===== src/rtl/uart_tx_arbiter_if.sv =====
// Byte-stream requester bundle plus transmitter write/credit port for uart_tx_arbiter.
//   req_valid/req_data/req_last : per-requester byte streams (requester i on req_data[8i+7:8i])
//   req_ready                   : per-requester byte accept (only the granted requester)
//   tx_start/tx_in              : one-cycle write strobe and byte into the transmitter
//   tx_done                     : transmitter pulse, one per byte fully sent (credit return)
interface uart_tx_arbiter_if #(
    parameter int unsigned N = 4
);
    logic [N-1:0]   req_valid;
    logic [8*N-1:0] req_data;
    logic [N-1:0]   req_last;
    logic [N-1:0]   req_ready;
    logic           tx_done;
    logic           tx_start;
    logic [7:0]     tx_in;

    // Arbiter side
    modport slave (
        input  req_valid, req_data, req_last, tx_done,
        output req_ready, tx_start, tx_in
    );

    // Requesters + transmitter side
    modport master (
        output req_valid, req_data, req_last, tx_done,
        input  req_ready, tx_start, tx_in
    );
endinterface


===== src/rtl/uart_tx_arbiter.sv =====
// Round-robin frame arbiter sharing one UART transmitter between N requesters.
// Each granted frame is SOF, source ID, payload bytes, XOR checksum. Bytes are
// only issued while fewer than DEPTH are outstanding; tx_done returns credit.
//   clk          : baud clock shared with the transmitter
//   enable       : asynchronous active-low reset
//   bus          : requester streams and transmitter write/done port
//   grant_id     : current or most recent granted requester
//   frame_active : high from grant until the checksum byte is issued
//   truncated    : one-cycle pulse when a frame is cut at MAX_LEN
//   frames_sent  : completed-frame counter (wraps)
//   outstanding  : bytes issued but not yet returned by tx_done
module uart_tx_arbiter #(
    parameter int unsigned N        = 4,
    parameter int unsigned MAX_LEN  = 32,
    parameter int unsigned DEPTH    = 16,
    parameter logic [7:0]  SOF_BYTE = 8'h7E
) (
    input  logic              clk,
    input  logic              enable,
    uart_tx_arbiter_if.slave  bus,
    output logic [2:0]        grant_id,
    output logic              frame_active,
    output logic              truncated,
    output logic [15:0]       frames_sent,
    output logic [4:0]        outstanding
);
    localparam int unsigned IW = (N > 1) ? $clog2(N) : 1;

    typedef enum logic [2:0] {
        S_IDLE,
        S_SOF,
        S_HDR,
        S_PAYLOAD,
        S_CSUM
    } state_t;

    state_t      state_q, state_d;
    logic [2:0]  ptr_q, ptr_d;
    logic [2:0]  grant_q, grant_d;
    logic [7:0]  csum_q, csum_d;
    logic [7:0]  len_q, len_d;
    logic [7:0]  tx_in_q, tx_in_d;
    logic        tx_start_q, tx_start_d;
    logic        fa_q, fa_d;
    logic        trunc_q, trunc_d;
    logic [15:0] frames_q, frames_d;
    logic [4:0]  outst_q, outst_d;

    logic          avail_c;
    logic [N-1:0]  ready_c;
    logic [IW-1:0] gidx;
    logic [IW-1:0] win;
    logic [IW-1:0] cand;
    logic          found;
    logic          dec;
    logic [7:0]    req_byte [N];

    assign avail_c = (outst_q < 5'(DEPTH));
    assign gidx    = IW'(grant_q);

    // Split the flat data bus into per-requester bytes
    always_comb begin
        for (int unsigned i = 0; i < N; i++) begin
            req_byte[i] = bus.req_data[8*i +: 8];
        end
    end

    // Round-robin search upward from ptr+1, wrapping modulo N
    always_comb begin
        found = 1'b0;
        win   = '0;
        cand  = '0;
        for (int unsigned k = 1; k <= N; k++) begin
            cand = IW'((32'(ptr_q) + k) % N);
            if (!found && bus.req_valid[cand]) begin
                found = 1'b1;
                win   = cand;
            end
        end
    end

    // Frame sequencing, byte issue and credit accounting
    always_comb begin
        state_d    = state_q;
        ptr_d      = ptr_q;
        grant_d    = grant_q;
        csum_d     = csum_q;
        len_d      = len_q;
        fa_d       = fa_q;
        trunc_d    = 1'b0;
        frames_d   = frames_q;
        tx_start_d = 1'b0;
        tx_in_d    = tx_in_q;
        ready_c    = '0;

        case (state_q)
            S_IDLE: begin
                if (found) begin
                    grant_d = 3'(win);
                    fa_d    = 1'b1;
                    state_d = S_SOF;
                end
            end
            S_SOF: begin
                if (avail_c) begin
                    tx_start_d = 1'b1;
                    tx_in_d    = SOF_BYTE;
                    csum_d     = 8'h00;
                    state_d    = S_HDR;
                end
            end
            S_HDR: begin
                if (avail_c) begin
                    tx_start_d = 1'b1;
                    tx_in_d    = {5'b0, grant_q};
                    csum_d     = {5'b0, grant_q};
                    len_d      = 8'h00;
                    state_d    = S_PAYLOAD;
                end
            end
            S_PAYLOAD: begin
                ready_c[gidx] = avail_c;
                if (avail_c && bus.req_valid[gidx]) begin
                    tx_start_d = 1'b1;
                    tx_in_d    = req_byte[gidx];
                    csum_d     = csum_q ^ req_byte[gidx];
                    len_d      = len_q + 8'd1;
                    if (bus.req_last[gidx]) begin
                        state_d = S_CSUM;
                    end else if ((9'(len_q) + 9'd1) == 9'(MAX_LEN)) begin
                        // Cut here; the requester's remaining bytes form a later frame
                        state_d = S_CSUM;
                        trunc_d = 1'b1;
                    end
                end
            end
            S_CSUM: begin
                if (avail_c) begin
                    tx_start_d = 1'b1;
                    tx_in_d    = csum_q;
                    fa_d       = 1'b0;
                    frames_d   = frames_q + 16'd1;
                    ptr_d      = grant_q;
                    state_d    = S_IDLE;
                end
            end
            default: state_d = S_IDLE;
        endcase

        // A done pulse with nothing outstanding is ignored
        dec = bus.tx_done && (outst_q != 5'd0);
        case ({tx_start_d, dec})
            2'b10:   outst_d = outst_q + 5'd1;
            2'b01:   outst_d = outst_q - 5'd1;
            default: outst_d = outst_q;
        endcase
    end

    always_ff @(posedge clk or negedge enable) begin
        if (!enable) begin
            state_q    <= S_IDLE;
            ptr_q      <= 3'(N - 1);
            grant_q    <= 3'd0;
            csum_q     <= 8'h00;
            len_q      <= 8'h00;
            fa_q       <= 1'b0;
            trunc_q    <= 1'b0;
            frames_q   <= 16'h0000;
            tx_start_q <= 1'b0;
            tx_in_q    <= 8'h00;
            outst_q    <= 5'd0;
        end else begin
            state_q    <= state_d;
            ptr_q      <= ptr_d;
            grant_q    <= grant_d;
            csum_q     <= csum_d;
            len_q      <= len_d;
            fa_q       <= fa_d;
            trunc_q    <= trunc_d;
            frames_q   <= frames_d;
            tx_start_q <= tx_start_d;
            tx_in_q    <= tx_in_d;
            outst_q    <= outst_d;
        end
    end

    assign bus.req_ready = ready_c;
    assign bus.tx_start  = tx_start_q;
    assign bus.tx_in     = tx_in_q;
    assign grant_id      = grant_q;
    assign frame_active  = fa_q;
    assign truncated     = trunc_q;
    assign frames_sent   = frames_q;
    assign outstanding   = outst_q;
endmodule


===== src/flat_wrapper.sv =====
// flat-port wrapper written by rule: the top's interface ports become plain ports
module uart_tx_arbiter_flat 
#(
    parameter int unsigned N        = 4,
    parameter int unsigned MAX_LEN  = 32,
    parameter int unsigned DEPTH    = 16,
    parameter logic [7:0]  SOF_BYTE = 8'h7E
)
  (clk, enable, grant_id, frame_active, truncated, frames_sent, outstanding, bus_req_valid, bus_req_data, bus_req_last, bus_tx_done, bus_req_ready, bus_tx_start, bus_tx_in);
  uart_tx_arbiter_if #(.N(N)) bus_i ();
  input  logic clk;
  input  logic enable;
  output logic [2:0] grant_id;
  output logic frame_active;
  output logic truncated;
  output logic [15:0] frames_sent;
  output logic [4:0] outstanding;
  input wire logic [$bits(bus_i.req_valid)-1:0] bus_req_valid;
  input wire logic [$bits(bus_i.req_data)-1:0] bus_req_data;
  input wire logic [$bits(bus_i.req_last)-1:0] bus_req_last;
  input wire logic [$bits(bus_i.tx_done)-1:0] bus_tx_done;
  output wire logic [$bits(bus_i.req_ready)-1:0] bus_req_ready;
  output wire logic [$bits(bus_i.tx_start)-1:0] bus_tx_start;
  output wire logic [$bits(bus_i.tx_in)-1:0] bus_tx_in;
  assign bus_i.req_valid = bus_req_valid;
  assign bus_i.req_data = bus_req_data;
  assign bus_i.req_last = bus_req_last;
  assign bus_i.tx_done = bus_tx_done;
  assign bus_req_ready = bus_i.req_ready;
  assign bus_tx_start = bus_i.tx_start;
  assign bus_tx_in = bus_i.tx_in;
  uart_tx_arbiter #(.N(N), .MAX_LEN(MAX_LEN), .DEPTH(DEPTH), .SOF_BYTE(SOF_BYTE)) u_core (.clk(clk), .enable(enable), .bus(bus_i), .grant_id(grant_id), .frame_active(frame_active), .truncated(truncated), .frames_sent(frames_sent), .outstanding(outstanding));
endmodule

===== config.mk =====
export PLATFORM = ihp-sg13g2
export DESIGN_NAME = uart_tx_arbiter_flat
export DESIGN_NICKNAME = d
export VERILOG_FILES = /design/src/rtl/uart_tx_arbiter_if.sv /design/src/rtl/uart_tx_arbiter.sv /design/src/flat_wrapper.sv
export SDC_FILE = /design/constraint.sdc
export NUM_CORES = 1
export LEC_CHECK = 0
export BUFFER_PORTS_ARGS = -buffer_cell sg13g2_buf_2
export CAP_MARGIN = 5
export CORE_MARGIN = 20
export CORE_UTILIZATION = 47
export DETAILED_ROUTE_END_ITERATION = 16
export PLACE_DENSITY = 0.72
export SKIP_LAST_GASP = 1
export SLEW_MARGIN = 20
export SYNTH_ARGS = -nofsm -noshare
export SYNTH_HDL_FRONTEND = slang
export SYNTH_SLANG_ARGS = --single-unit
export TNS_END_PERCENT = 50

===== constraint.sdc =====
create_clock -name clk -period 2.95 [get_ports clk]
set_input_delay 0.295 -clock clk [delete_from_list [all_inputs] [get_ports clk]]
set_output_delay 0.295 -clock clk [all_outputs]
set_load 0.05 [all_outputs]

-- Word-level counts from Yosys, hierarchy flattened
Index checks and enable logic that the tools add are counted.
- $add $sub $neg: 9
- multipliers: 0
- div/mod/pow operators: 0
- magnitude comparators: 8
- equality and inequality tests: 13
- shift-type cells: 0
- multiplexer cells: 55
- bitwise operators: 3
- reduce and logical (&&, ||, !) cells: 24
- operator list (kind ; number):
    2-to-1 mux 8 bit ; 9
    case mux 8 bit (4 select lines) ; 1
    case mux 8 bit (3 select lines) ; 1
    2-to-1 mux 3 bit ; 7
    2-to-1 mux 1 bit ; 19
    adder 16 x 1 -> 16 bit, second input constant ; 1
    binary-select mux 8 bit (select 2 bit) ; 1
    case mux 8 bit (2 select lines) ; 1
    less-than comparator 2 x 3 -> 1 bit, second input constant ; 5
    case mux 3 bit (5 select lines) ; 1
    binary-select mux 1 bit (select 2 bit) ; 6
    != test 2 x 1 -> 1 bit, second input constant ; 5
    case mux 5 bit (2 select lines) ; 1
    adder 8 x 1 -> 9 bit, second input constant ; 1
    equality test 9 x 6 -> 1 bit, second input constant ; 1
    adder 8 x 1 -> 8 bit, second input constant ; 1
    2-to-1 mux 2 bit ; 4
    bitwise XOR 8 bit ; 1
    equality test 3 x 2 -> 1 bit, second input constant ; 2
    logical AND 1 bit ; 6
    AND reduction 3 bit ; 2
    AND reduction 6 bit ; 1
    nonzero test 2 bit ; 3
    adder 5 x 1 -> 5 bit, second input constant ; 1
    other kinds (25) ; 31
- flip-flop bits (word level): 55
- bits in latches: 0
- memory bits (writable): 0
- memory bits (read-only): 0
- bits of input ports: 43
- output and inout port bits: 39
- logic and storage cells: 123
- memories: 0

-- Depth between registers and ports, before layout
Gate-level depths: netlist (run 1).
- depth after elaboration: 15
- gate-level depth with buffers: 8

-- Least setup slack after synthesis (run 1)
No wires, ideal clock.
- kind: flip-flop to output port
- start point: reg u_core.grant_q[0] (netlist: u_core.grant_id[0])
- end point: out bus_req_ready[1]
- data arrival time: 1335 ps
- required time: 2655 ps
- slack: 1320 ps
- stages on the path, launching flop included: 5
- path buffers: 2
- cells stage by stage: dfrbpq_1 buf_2 buf_1 inv_1 nor3_1
- longest elaborated chain between the ends: 6
- RTL lines (what ; line ; RTL):
    start, declared ; uart_tx_arbiter.sv:39 ; logic [2:0] grant_q, grant_d;
    start signal, assigned ; uart_tx_arbiter.sv:175 ; grant_q <= grant_d;
    less-than comparator 2 x 3 -> 1 bit (not written as such) / greater-or-equal comparator 2 x 1 -> 1 bit (equally long branches) ; uart_tx_arbiter.sv:122 ; ready_c[gidx] = avail_c;
    logical AND 1 bit (not written as such) ; uart_tx_arbiter.sv:122 ;
    2-to-1 mux 1 bit (not written as such) ; uart_tx_arbiter.sv:122 ;
    demux 1 bit (select 2 bit) (*) ; uart_tx_arbiter.sv:122 ;
    AND 4 bit (no source line) (*) ; -- ;
    2-to-1 mux 4 bit (*) ; uart_tx_arbiter.sv:96 ; case (state_q)
    end, declared ; flat_wrapper.sv:22 ; output wire logic [$bits(bus_i.req_ready)-1:0] bus_req_ready;
Every way passes the cells marked *; elsewhere a longest branch is shown, timed or not.

-- Final worst setup path (run 1)
- start point: reg u_core.state_q[0]
- end point: out bus_req_ready[0]
- longest elaborated chain between the ends: 2
- RTL lines (what ; line ; RTL):
    start, declared ; uart_tx_arbiter.sv:37 ; state_t state_q, state_d;
    start signal, assigned ; uart_tx_arbiter.sv:173 ; state_q <= state_d;
    equality test 3 x 2 -> 1 bit ; uart_tx_arbiter.sv:96 ;
    2-to-1 mux 4 bit ; uart_tx_arbiter.sv:96 ;
Every way passes these cells.

==> results.md, run 1 <==
- Number of global-route vias before repair: 2649
- CP Capture Type: output port
- Worst hold start: u_core.frames_sent[15]$_DFFE_PN0P_
- Cts hold-fix bufs: 0
- Cell with the most instances after synthesis: dfrbpq_1
- Flop pwr share: 48.3%
- Die footprint: 0.0222 sq mm
- # Post-CTS Setup Buffers: 0
- Max FO, Critical Path: 7
- Total Routing Usage GR: 6.72%
- Worst Setup Start Kind: flip-flop
- Area leader, netlist: dfrbpq_1
- Reg2reg start: u_core.state_q[1]$_DFFE_PN0P_
- Max-fanout violation count: 0
- Layout cell share with drive strength beyond 1: 22.1%
- Sw Ratio: 34.8%
- Clock latency on the worst-skew pair: 240 ps
- Tap cells: 0
- TNS Setup: 0 ps
- Min-Delay Path Class: flip-flop to flip-flop
- Diode count: 0
- CTS clk-pin slew, worst paths: 50 ps
- H-tree Lvls: 3
- Final global-route overflow total: 0
- Post-Route Skew: 5.83 ps
- Clock power share: 8.8%
- Initial drt markers: 142
- GP Congestion: 0.611
- Hold Crit Depth: 1
- Syn Std Cell Area: 0.00559 sq mm
- Synth cell types: 33
- Antenna violations before repair: 0
- Final Hold Fails: 0
- Cts repair resizes: 0
- Critical-path cell list: buf_1 > nand2_1 > nor2b_1 > inv_1 > nor3_1 > buf_2
- PortBufs: 80
- Die Y: 149 um
- Final worst path period share: 52.9%
- Comb power frac: 42.9%
- Syn nets: 366
- Starting density of the core: 48.7%
- Core box area: 0.0115 sq mm
- # IOs: 82
- Critical path's slowest cell: dfrbpq_1
- R2R cell count: 7
- CTS sink cnt: 55
- Worst Tran Pin Value: 407 ps
- Average wire per standard cell: 25.6 um
- Maximum operating frequency: 640 MHz
- Hold endpoint: u_core.frames_sent[15]$_DFFE_PN0P_
- Critical Path RT: 2650 ps
- First-pass GRT wire length: 16600 um
- Max incr delay on CP: 220 ps
- Via/cell ratio: 6.16
- Post-DP HPWL: 8550 um
- Syn_area_per_cell: 17.3 sq um
- Root Buffer: buf_4
- First-pass detailed-route iteration total: 4
- Synth area leaders: dfrbpq_1 48%, mux4_1 6.8%, xnor2_1 4.2%
- Synth cell count leaders: 55 x dfrbpq_1, 29 x nand2_1, 29 x nor2_1
- Cell family with most CP delay: buffers and inverters
- P_int: 1990 uW
- Worst vdd ir: 3.72 mV
- Crit path from: u_core.state_q[0]$_DFFE_PN0P_
- Number of nets in the layout: 460
- Relative slew margins: 83.7%
- P_leak: 0.351 uW
- Synthesis Warnings: 1
- DRC violations left: 0
- Clk buf depth: 2
- Status: finished clean
- Final setup viols: 0
- Die Span X: 149 um
- Switching power: 1060 uW
- CP arrival: 1270 ps
- P&R area growth vs syn: 14.9%
- CTS tree: done
- Std cell rows: 28
- Sequential area share after synthesis: 48.2%
- Primary FF master, synth: dfrbpq_1
- Crit Path Class: flip-flop to output port
- Synthesized instance count: 323
- Crit path buf inv count: 3
- Antenna-violating nets left: 0
- Synth top area share: 48.2%
- Worst reg2reg path endpoint: u_core.frames_sent[8]$_DFFE_PN0P_
- Num CTS Buffers: 9
- Via Count: 2562
- Pwr Density: 475 mW/mm^2
- R2r setup slk: 1460 ps
- Unrepaired setup endpoints after global routing: false
- Fin crit period: 1560 ps
- Largest net degree at the start of global routing: 9
- Drt total wl: 10600 um
- Max cap viols: 0
- Max-slew violations: 0
- Yosys reg bits: 55
- Layout Utilization: 55.9%
[power by group through the flow]
stage	clock (uW)	sequential [uW]	combinational, uW
2_1_floorplan	0	1680	811
3_3_place_gp	0	1490	1300
3_5_place_dp	0	1490	1310
4_1_cts	278	1480	1320
5_1_grt	302	1500	1420
6_report	268	1470	1310
[layout make-up]
cell class | instances | area (sq um)
flip-flops and latches | 55 | 2690
repair buffers | 100 | 871
fillers | 613 | 5060
tie cells | 1 | 7.26
clock inverters | 1 | 5.44
multi-input cells | 239 | 2650
clock buffers | 9 | 131
inverters | 11 | 59.9
[stage by stage]
step,setup WS [ps],hold slack (ps),std cells,total power [uW],area (sq um)
after floorplan,1320,272,323,2490,5590
after global placement,1510,266,406,2780,6290
after detailed placement,1490,269,406,2800,6290
after CTS,1370,279,416,3070,6420
after global routing,1280,269,416,3220,6420
final,1390,278,416,3050,6420
[cells by family (layout without fill, tap and decap cells)]
logic type / after synthesis / in the layout / synth area share, %
muxes: 12 / 12 / 7.47
DFF: 55 / 55 / 48.2
and+or+nand+nor: 142 / 142 / 22.6
other: 1 / 1 / 0.130
AOI/OAI and AO/OA: 57 / 57 / 10.2
buffers and inverters: 28 / 121 / 4.22
xor gates and xnor gates: 28 / 28 / 7.27
[worst max-delay path by stage]
stage	endpoint	depth (start not counted)
floorplan	bus_req_ready[1]	4
global placement	u_core.bus.tx_in[1]$_DFFE_PN0P_	7
detailed placement	u_core.frames_sent[8]$_DFFE_PN0P_	7
CTS	bus_req_ready[0]	5
global route	bus_req_ready[2]	5
finish	bus_req_ready[0]	6
[flip-flops by register name, indices dropped and copies added (netlist names)]
register and cells:
u_core.frames_sent 16, u_core.bus.tx_in 8, u_core.csum_q 8, u_core.len_q 8, u_core.outstanding 5, u_core.state_q 3
u_core.grant_id 2, u_core.ptr_q 2, u_core.bus.tx_start 1, u_core.frame_active 1, u_core.truncated 1
[cells in the final DEF (no fill, tap or decap), types with 6 or more instances in the layout]
master | synthesis | routed
nor3_1 | 16 | 16
xnor2_1 | 16 | 16
dfrbpq_1 | 55 | 55
nor2b_1 | 6 | 6
o21ai_1 | 25 | 25
nand4_1 | 8 | 8
a21o_1 | 8 | 8
a21oi_1 | 14 | 14
xor2_1 | 12 | 12
and2_1 | 10 | 10
nand3_1 | 22 | 22
a22oi_1 | 9 | 9
buf_4 | 2 | 9
nor2_1 | 29 | 29
buf_2 | 3 | 80
mux4_1 | 10 | 10
buf_1 | 10 | 20
nand2_1 | 29 | 29
inv_1 | 11 | 12
[per-layer routing]
layer / vias to the layer above / GRT usage, % / wire length [um]
Metal5: - / 0 / 0
Metal4: 0 / 0 / 170
Metal3: 40 / 11.5 / 5150
Metal2: 1154 / 15.8 / 5310
Metal1: 1368 / - / -
No activity file was read; power rests on OpenSTA's default activity.
==> run 2, diff against run 1 <==
--- a/config.mk
+++ b/config.mk
@@ -5,12 +5,13 @@
 export SDC_FILE = /design/constraint.sdc
 export NUM_CORES = 1
 export LEC_CHECK = 0
+export ABC_AREA = 1
 export BUFFER_PORTS_ARGS = -buffer_cell sg13g2_buf_2
 export CAP_MARGIN = 5
 export CORE_MARGIN = 20
 export CORE_UTILIZATION = 47
 export DETAILED_ROUTE_END_ITERATION = 16
-export PLACE_DENSITY = 0.72
+export PLACE_DENSITY = 0.75
 export SKIP_LAST_GASP = 1
 export SLEW_MARGIN = 20
 export SYNTH_ARGS = -nofsm -noshare
==> constraint.sdc (replaced) <==
create_clock -name clk -period 1.4 [get_ports clk]
set_input_delay 0.14 -clock clk [delete_from_list [all_inputs] [get_ports clk]]
set_output_delay 0.14 -clock clk [all_outputs]
set_load 0.05 [all_outputs]
==> run 2 against run 1 <==
Effect of this change: clock-buffer cell count rose by 6; wire length up 14%; worst setup slack got worse by 1300 ps; clock skew decreased by 2.6 ps; sequential share of layout area is 1.8 points lower; non-clock buffer count up 20; sequential power increased by 110%; synthesized cell count increased by 17%; critical path depth grew 2; critical path type is now flip-flop to flip-flop; design area increased by 5.0%.
==> results.md, run 2 <==
- Status: finished clean
- Syn nets: 421
- Critical path's slowest cell: dfrbpq_1
- First-pass GRT wire length: 18700 um
- Synthesis Warnings: 1
- Metal4 WL: 271 um
- Crit Path Class: flip-flop to flip-flop
- P_leak: 0.321 uW
- Synth cell types: 28
- CTS clk-pin slew, worst paths: 50 ps
- Worst Setup Start Kind: flip-flop
- Number of nets in the layout: 547
- Num CTS Buffers: 9
- Final setup viols: 0
- Clk buf depth: 2
- Max cap viols: 0
- Cell mode on critical path: inv_1
- CP Capture Type: flip-flop
- Placed cell count: 482
- Critical Path RT: 1520 ps
- Max-fanout violation count: 0
- Reg2reg start: u_core.ptr_q[0]$_DFFE_PN1P_
- Final global-route overflow total: 0
- Worst vdd ir: 12.3 mV
- Top Metal Used: Metal4
- Die Span X: 149 um
- Total Routing Usage GR: 7.51%
- GP Congestion: 0.538
- P&R area growth vs syn: 21.8%
- Primary FF master, synth: dfrbpq_1
- Post-Route Skew: 3.26 ps
- Hold_ws: 102 ps
- Min-Delay Path Class: input pin to async pin
- Average wire per standard cell: 23.9 um
- Initial drt markers: 175
- Total power draw: 6660 uW
- Syn Std Cell Area: 0.00554 sq mm
- Fin crit period: 1310 ps
- Non-Filler Instances: 509
- Final Hold Fails: 0
- DRC violations left: 0
- Drt total wl: 12100 um
- Multi-input gate area: 0.00249 sq mm
- Cts hold-fix bufs: 0
- Critical-path cell list: inv_1 > a21oi_1 > inv_1 > nor2_1 > nand2_1 > o21ai_1 > nand3b_1 > mux2_1
- Worst Tran Pin Value: 246 ps
- First-pass detailed-route iteration total: 4
- Sequential area share after synthesis: 48.7%
- Max FFs per register: 16
- H-tree Lvls: 3
- Worst reg2reg path endpoint: u_core.state_q[0]$_DFFE_PN0P_
- Most frequent cells in the layout: 83 x buf_2, 59 x nand2_1, 50 x inv_1
- Unrepaired setup endpoints after global routing: true
- R2r setup slk: 90 ps
- Relative slew margins: 90.2%
- R2R cell count: 8
- # IOs: 82
- Max incr delay on CP: 270 ps
- Max FO, Critical Path: 7
- TNS Setup: 0 ps
- Final worst path period share: 93.5%
- Diode count: 0
- Maximum operating frequency: 764 MHz
- Pwr Density: 987 mW/mm^2
- CTS sink cnt: 55
- Commonest non-fill, non-tap cell in the layout: buf_2
- Max-slew violations: 0
- PortBufs: 80
- Starting density of the core: 48.4%
- Antenna violations before repair: 0
- Tap cells: 0
- Cell family with most CP delay: simple AND/OR/NAND/NOR gates
- Synth cell count leaders: 62 x nand2_1, 55 x dfrbpq_1, 53 x inv_1
- Antenna-violating nets left: 0
- Metal3 WL: 4680 um
- Synthesized instance count: 378
- Post-DP HPWL: 9940 um
- Core box area: 0.0114 sq mm
- Fillcell total: 654
- CP arrival: 1430 ps
- Cell with the most instances after synthesis: nand2_1
- Via/cell ratio: 5.81
- Reg area: 0.00271 sq mm
- Clock latency on the worst-skew pair: 240 ps
- Die Y: 149 um
- Metal2 WL: 7190 um
- Via Count: 2959
- Die footprint: 0.0221 sq mm
- Synth area leaders: dfrbpq_1 49%, nand2_1 8.1%, a22oi_1 5.5%
- Std cell rows: 28
- Yosys reg bits: 55
- CTS tree: done
- Root Buffer: buf_4
- Largest net degree at the start of global routing: 9
- Crit path buf inv count: 2
- Syn_area_per_cell: 14.6 sq um
- Number of global-route vias before repair: 2962
- Synth top area share: 48.7%
- Area leader, netlist: dfrbpq_1
- Layout cell share with drive strength beyond 1: 25.5%
run 2: changes by cell type after synthesis, moves of 5 or more:
cell     delta
and2_1      -8
a22oi_1    +19
inv_1      +42
mux4_1     -10
o21ai_1     -5
nand2_1    +33
a21o_1      -5
nor2_2     +10
buf_1       -7
xor2_1      -9
a21oi_1     +6
run 2: per-layer routing:
metal,up-vias,track usage [%]
Metal5,-,0
Metal4,0,0.170
Metal3,60,10.4
Metal2,1340,20.8
Metal1,1559,-
run 2: power by group:
part           total (uW)  internal, uW  switching [uW]
Sequential           3090          2830             264
Clock                 624           287             336
Combinational        2940          1040            1900
Total                6660          4160            2500
run 2: per-stage QoR:
step / utilization, % / cell area [sq um] / setup WS (ps)
6_report: 59.0 / 6740 / 91.4
5_1_grt: 59.0 / 6740 / -24.4
4_1_cts: 58.1 / 6640 / -0.210
3_5_place_dp: 56.3 / 6440 / -12.6
3_3_place_gp: 56.3 / 6440 / 80.6
2_1_floorplan: - / 5540 / 2.56
run 2: cells by family (layout without fill, tap and decap cells):
family	count (synthesis)	count (layout)	share of synthesized area, %
AOI/OAI and AO/OA	73	73	13.3
xor gates and xnor gates	19	19	4.98
muxes	2	2	0.656
buffers and inverters	62	193	6.46
DFF	55	55	48.7
and+or+nand+nor	166	166	25.8
other	1	1	0.131
run 2: layout make-up:
class / count / share of cell area [%]
flip-flops and latches: 55 / 40.2
multi-input cells: 260 / 37.0
repair buffers: 120 / 15.3
inverters: 57 / 4.82
clock buffers: 15 / 2.58
tie cells: 1 / 0.108
clock inverters: 1 / 0.0807
run 2: worst max-delay path by stage:
stage | endpoint | startpoint | depth (start not counted) | slack, ps
2_1_floorplan | u_core.outstanding[3]$_DFFE_PN0P_ | u_core.outstanding[4]$_DFFE_PN0P_ | 12 | 3
3_3_place_gp | u_core.outstanding[3]$_DFFE_PN0P_ | u_core.state_q[1]$_DFFE_PN0P_ | 12 | 80
4_1_cts | u_core.frames_sent[14]$_DFFE_PN0P_ | u_core.frames_sent[1]$_DFFE_PN0P_ | 8 | -0.2
6_report | u_core.state_q[0]$_DFFE_PN0P_ | u_core.ptr_q[0]$_DFFE_PN1P_ | 8 | 90
5_1_grt | u_core.state_q[0]$_DFFE_PN0P_ | u_core.ptr_q[0]$_DFFE_PN1P_ | 8 | -20
3_5_place_dp | u_core.outstanding[4]$_DFFE_PN0P_ | u_core.grant_id[1]$_DFFE_PN0P_ | 13 | -10
run 2: timing repair:
action                                  4_1_cts  5_1_grt
setup buffers                                 2        9
pin swaps                                     0        4
endpoints found under the setup margin        3       21
cloned                                        0        0
gates resized for setup                       1       17
==> run 3, diff against run 2 <==
--- a/config.mk
+++ b/config.mk
@@ -10,8 +10,10 @@
 export CAP_MARGIN = 5
 export CORE_MARGIN = 20
 export CORE_UTILIZATION = 47
+export CTS_BUF_LIST = sg13g2_buf_4 sg13g2_buf_8 sg13g2_buf_16
 export DETAILED_ROUTE_END_ITERATION = 16
 export PLACE_DENSITY = 0.75
+export RECOVER_POWER = 50
 export SKIP_LAST_GASP = 1
 export SLEW_MARGIN = 20
 export SYNTH_ARGS = -nofsm -noshare
==> run 3 against run 2 <==
Effect of this change: maximum frequency is 1.7% lower; first-iteration DRC count is 8.6% lower; sequential share of layout area is 0.26 points higher; combinational power barely moved; clock-buffer cell count is 6 lower; die area stayed put; clock power shrank 4.8%; via count fell by 0.54%; worst hold slack better by 44 ps; highest routed layer unchanged.
==> results.md, run 3 (synthesized netlist as in run 2, its figures left out) <==
- Status: finished clean
- Crit path from: u_core.ptr_q[0]$_DFFE_PN1P_
- Die Y: 149 um
- Metal3 WL: 4700 um
- Diode count: 0
- CTS clk-pin slew, worst paths: 50 ps
- Worst Setup Start Kind: flip-flop
- Root Buffer: buf_4
- Final global-route overflow total: 0
- H-tree Lvls: 3
- GP Congestion: 0.538
- Worst vdd ir: 12.6 mV
- First-pass detailed-route iteration total: 4
- Final worst path period share: 95.1%
- Antenna-violating nets left: 0
- Maximum operating frequency: 751 MHz
- Die footprint: 0.0221 sq mm
- Placement Cell Area: 0.00644 sq mm
- Core box area: 0.0114 sq mm
- Sw Ratio: 38.1%
- Flop pwr share: 46.8%
- First-pass GRT wire length: 18700 um
- Commonest non-fill, non-tap cell in the layout: buf_2
- Switching power: 2510 uW
- Cts hold-fix bufs: 0
- Antenna violations before repair: 0
- Average wire per standard cell: 24.0 um
- Final instance area: 0.00670 sq mm
- CTS sink cnt: 55
- CP Capture Type: flip-flop
- Max FO, Critical Path: 7
- DP Worst Slack: -12.6 ps
- Comb power frac: 44.2%
- Via/cell ratio: 5.78
- Worst reg2reg path endpoint: u_core.state_q[0]$_DFFE_PN0P_
- DRC violations left: 0
- PortBufs: 80
- Relative slew margins: 89.7%
- Post-Route Skew: 4.41 ps
- Max FFs per register: 16
- Total Routing Usage GR: 7.54%
- Number of global-route vias before repair: 2965
- Std cell rows: 28
- Critical Path RT: 1520 ps
- Worst Tran Pin Value: 257 ps
- Unrepaired setup endpoints after global routing: true
- P&R area growth vs syn: 21.0%
- Tap cells: 0
- Via Count: 2943
- Placed cell count: 482
- Starting density of the core: 48.4%
- Clock power share: 9.0%
- Hold_ws: 146 ps
- Metal4 WL: 258 um
- Layout cell share with drive strength beyond 1: 22.0%
- Max-fanout violation count: 0
- CP arrival: 1460 ps
- R2r setup slk: 70 ps
- Crit Path Class: flip-flop to flip-flop
- R2R cell count: 8
- Reg2reg start: u_core.ptr_q[0]$_DFFE_PN1P_
- Metal2 WL: 7240 um
- CTS tree: done
- Post-DP HPWL: 9940 um
- Die Span X: 149 um
- Drt total wl: 12200 um
- Final Hold Fails: 0
- Num CTS Buffers: 9
- # IOs: 82
- Pwr Density: 985 mW/mm^2
- Fin crit period: 1330 ps
- Largest net degree at the start of global routing: 9
- P_int: 4090 uW
- Clk buf depth: 2
- Min-Delay Path Class: input pin to async pin
- Number of nets in the layout: 547
- P_leak: 0.321 uW
- Max-slew violations: 0
- Final setup viols: 0
- Initial drt markers: 160
- Worst Slack Setup Final: 68.6 ps
- Most frequent cells in the layout: 65 x buf_2, 59 x nand2_1, 56 x inv_1
- Clock latency on the worst-skew pair: 240 ps
- Non-Filler Instances: 509
- Max cap viols: 0
==> run 3: worst max-delay path by stage <==
stage | depth (start not counted) | slack [ps] | end
after floorplan | 12 | 3 | u_core.outstanding[3]$_DFFE_PN0P_
after global placement | 12 | 80 | u_core.outstanding[3]$_DFFE_PN0P_
after detailed placement | 13 | -10 | u_core.outstanding[4]$_DFFE_PN0P_
after CTS | 8 | 0.5 | u_core.frames_sent[14]$_DFFE_PN0P_
after global routing | 8 | -20 | u_core.state_q[0]$_DFFE_PN0P_
final | 8 | 70 | u_core.state_q[0]$_DFFE_PN0P_
==> run 3: cell type report <==
cell class | count | area (sq um)
Multi-Input combinational cell | 260 | 2490
Inverter | 57 | 325
Tie cell | 1 | 7.26
Fill cell | 663 | 4730
Sequential cell | 55 | 2710
Timing Repair Buffer | 120 | 996
Clock buffer | 9 | 131
Clock inverter | 7 | 38.1
==> run 3: worst max-delay path: stages, from the launching register on <==
cell      delay (ps)
dfrbpq_1         280
inv_1            100
a21oi_1          120
inv_1             60
nor2_1           100
nand2_1          120
o21ai_1          120
nand3b_1         140
mux2_1           180
==> run 3: what timing repair did <==
| item | CTS | global route |
|---|---|---|
| setup buffers | 2 | 9 |
| resized for setup | 1 | 17 |
| pin swaps | 0 | 4 |
| setup endpoints to repair | 2 | 21 |
==> run 3: layer usage <==
layer | up-vias | global-route usage (%) | share of wire (%)
Metal4 | 0 | 0.170 | 2.1
Metal2 | 1325 | 20.9 | 59
Metal5 | - | 0 | 0
Metal1 | 1559 | - | -
Metal3 | 59 | 10.4 | 39
==> run 3: stage by stage <==
stage	utilization (%)	TNS, ps	power (uW)
finish	58.6	0	6600
global placement	56.3	0	5820
CTS	58.0	0	6550
detailed placement	56.3	-17.8	5930
global route	58.6	-43.8	6980
floorplan	-	0	5070
==> run 3: power groups by stage <==
stage	sequential, uW	clock (uW)	combinational (uW)
after floorplan	3460	0	1610
after global placement	3080	0	2740
after detailed placement	3100	0	2820
after CTS	3070	608	2860
after global routing	3130	656	3200
final	3090	594	2910
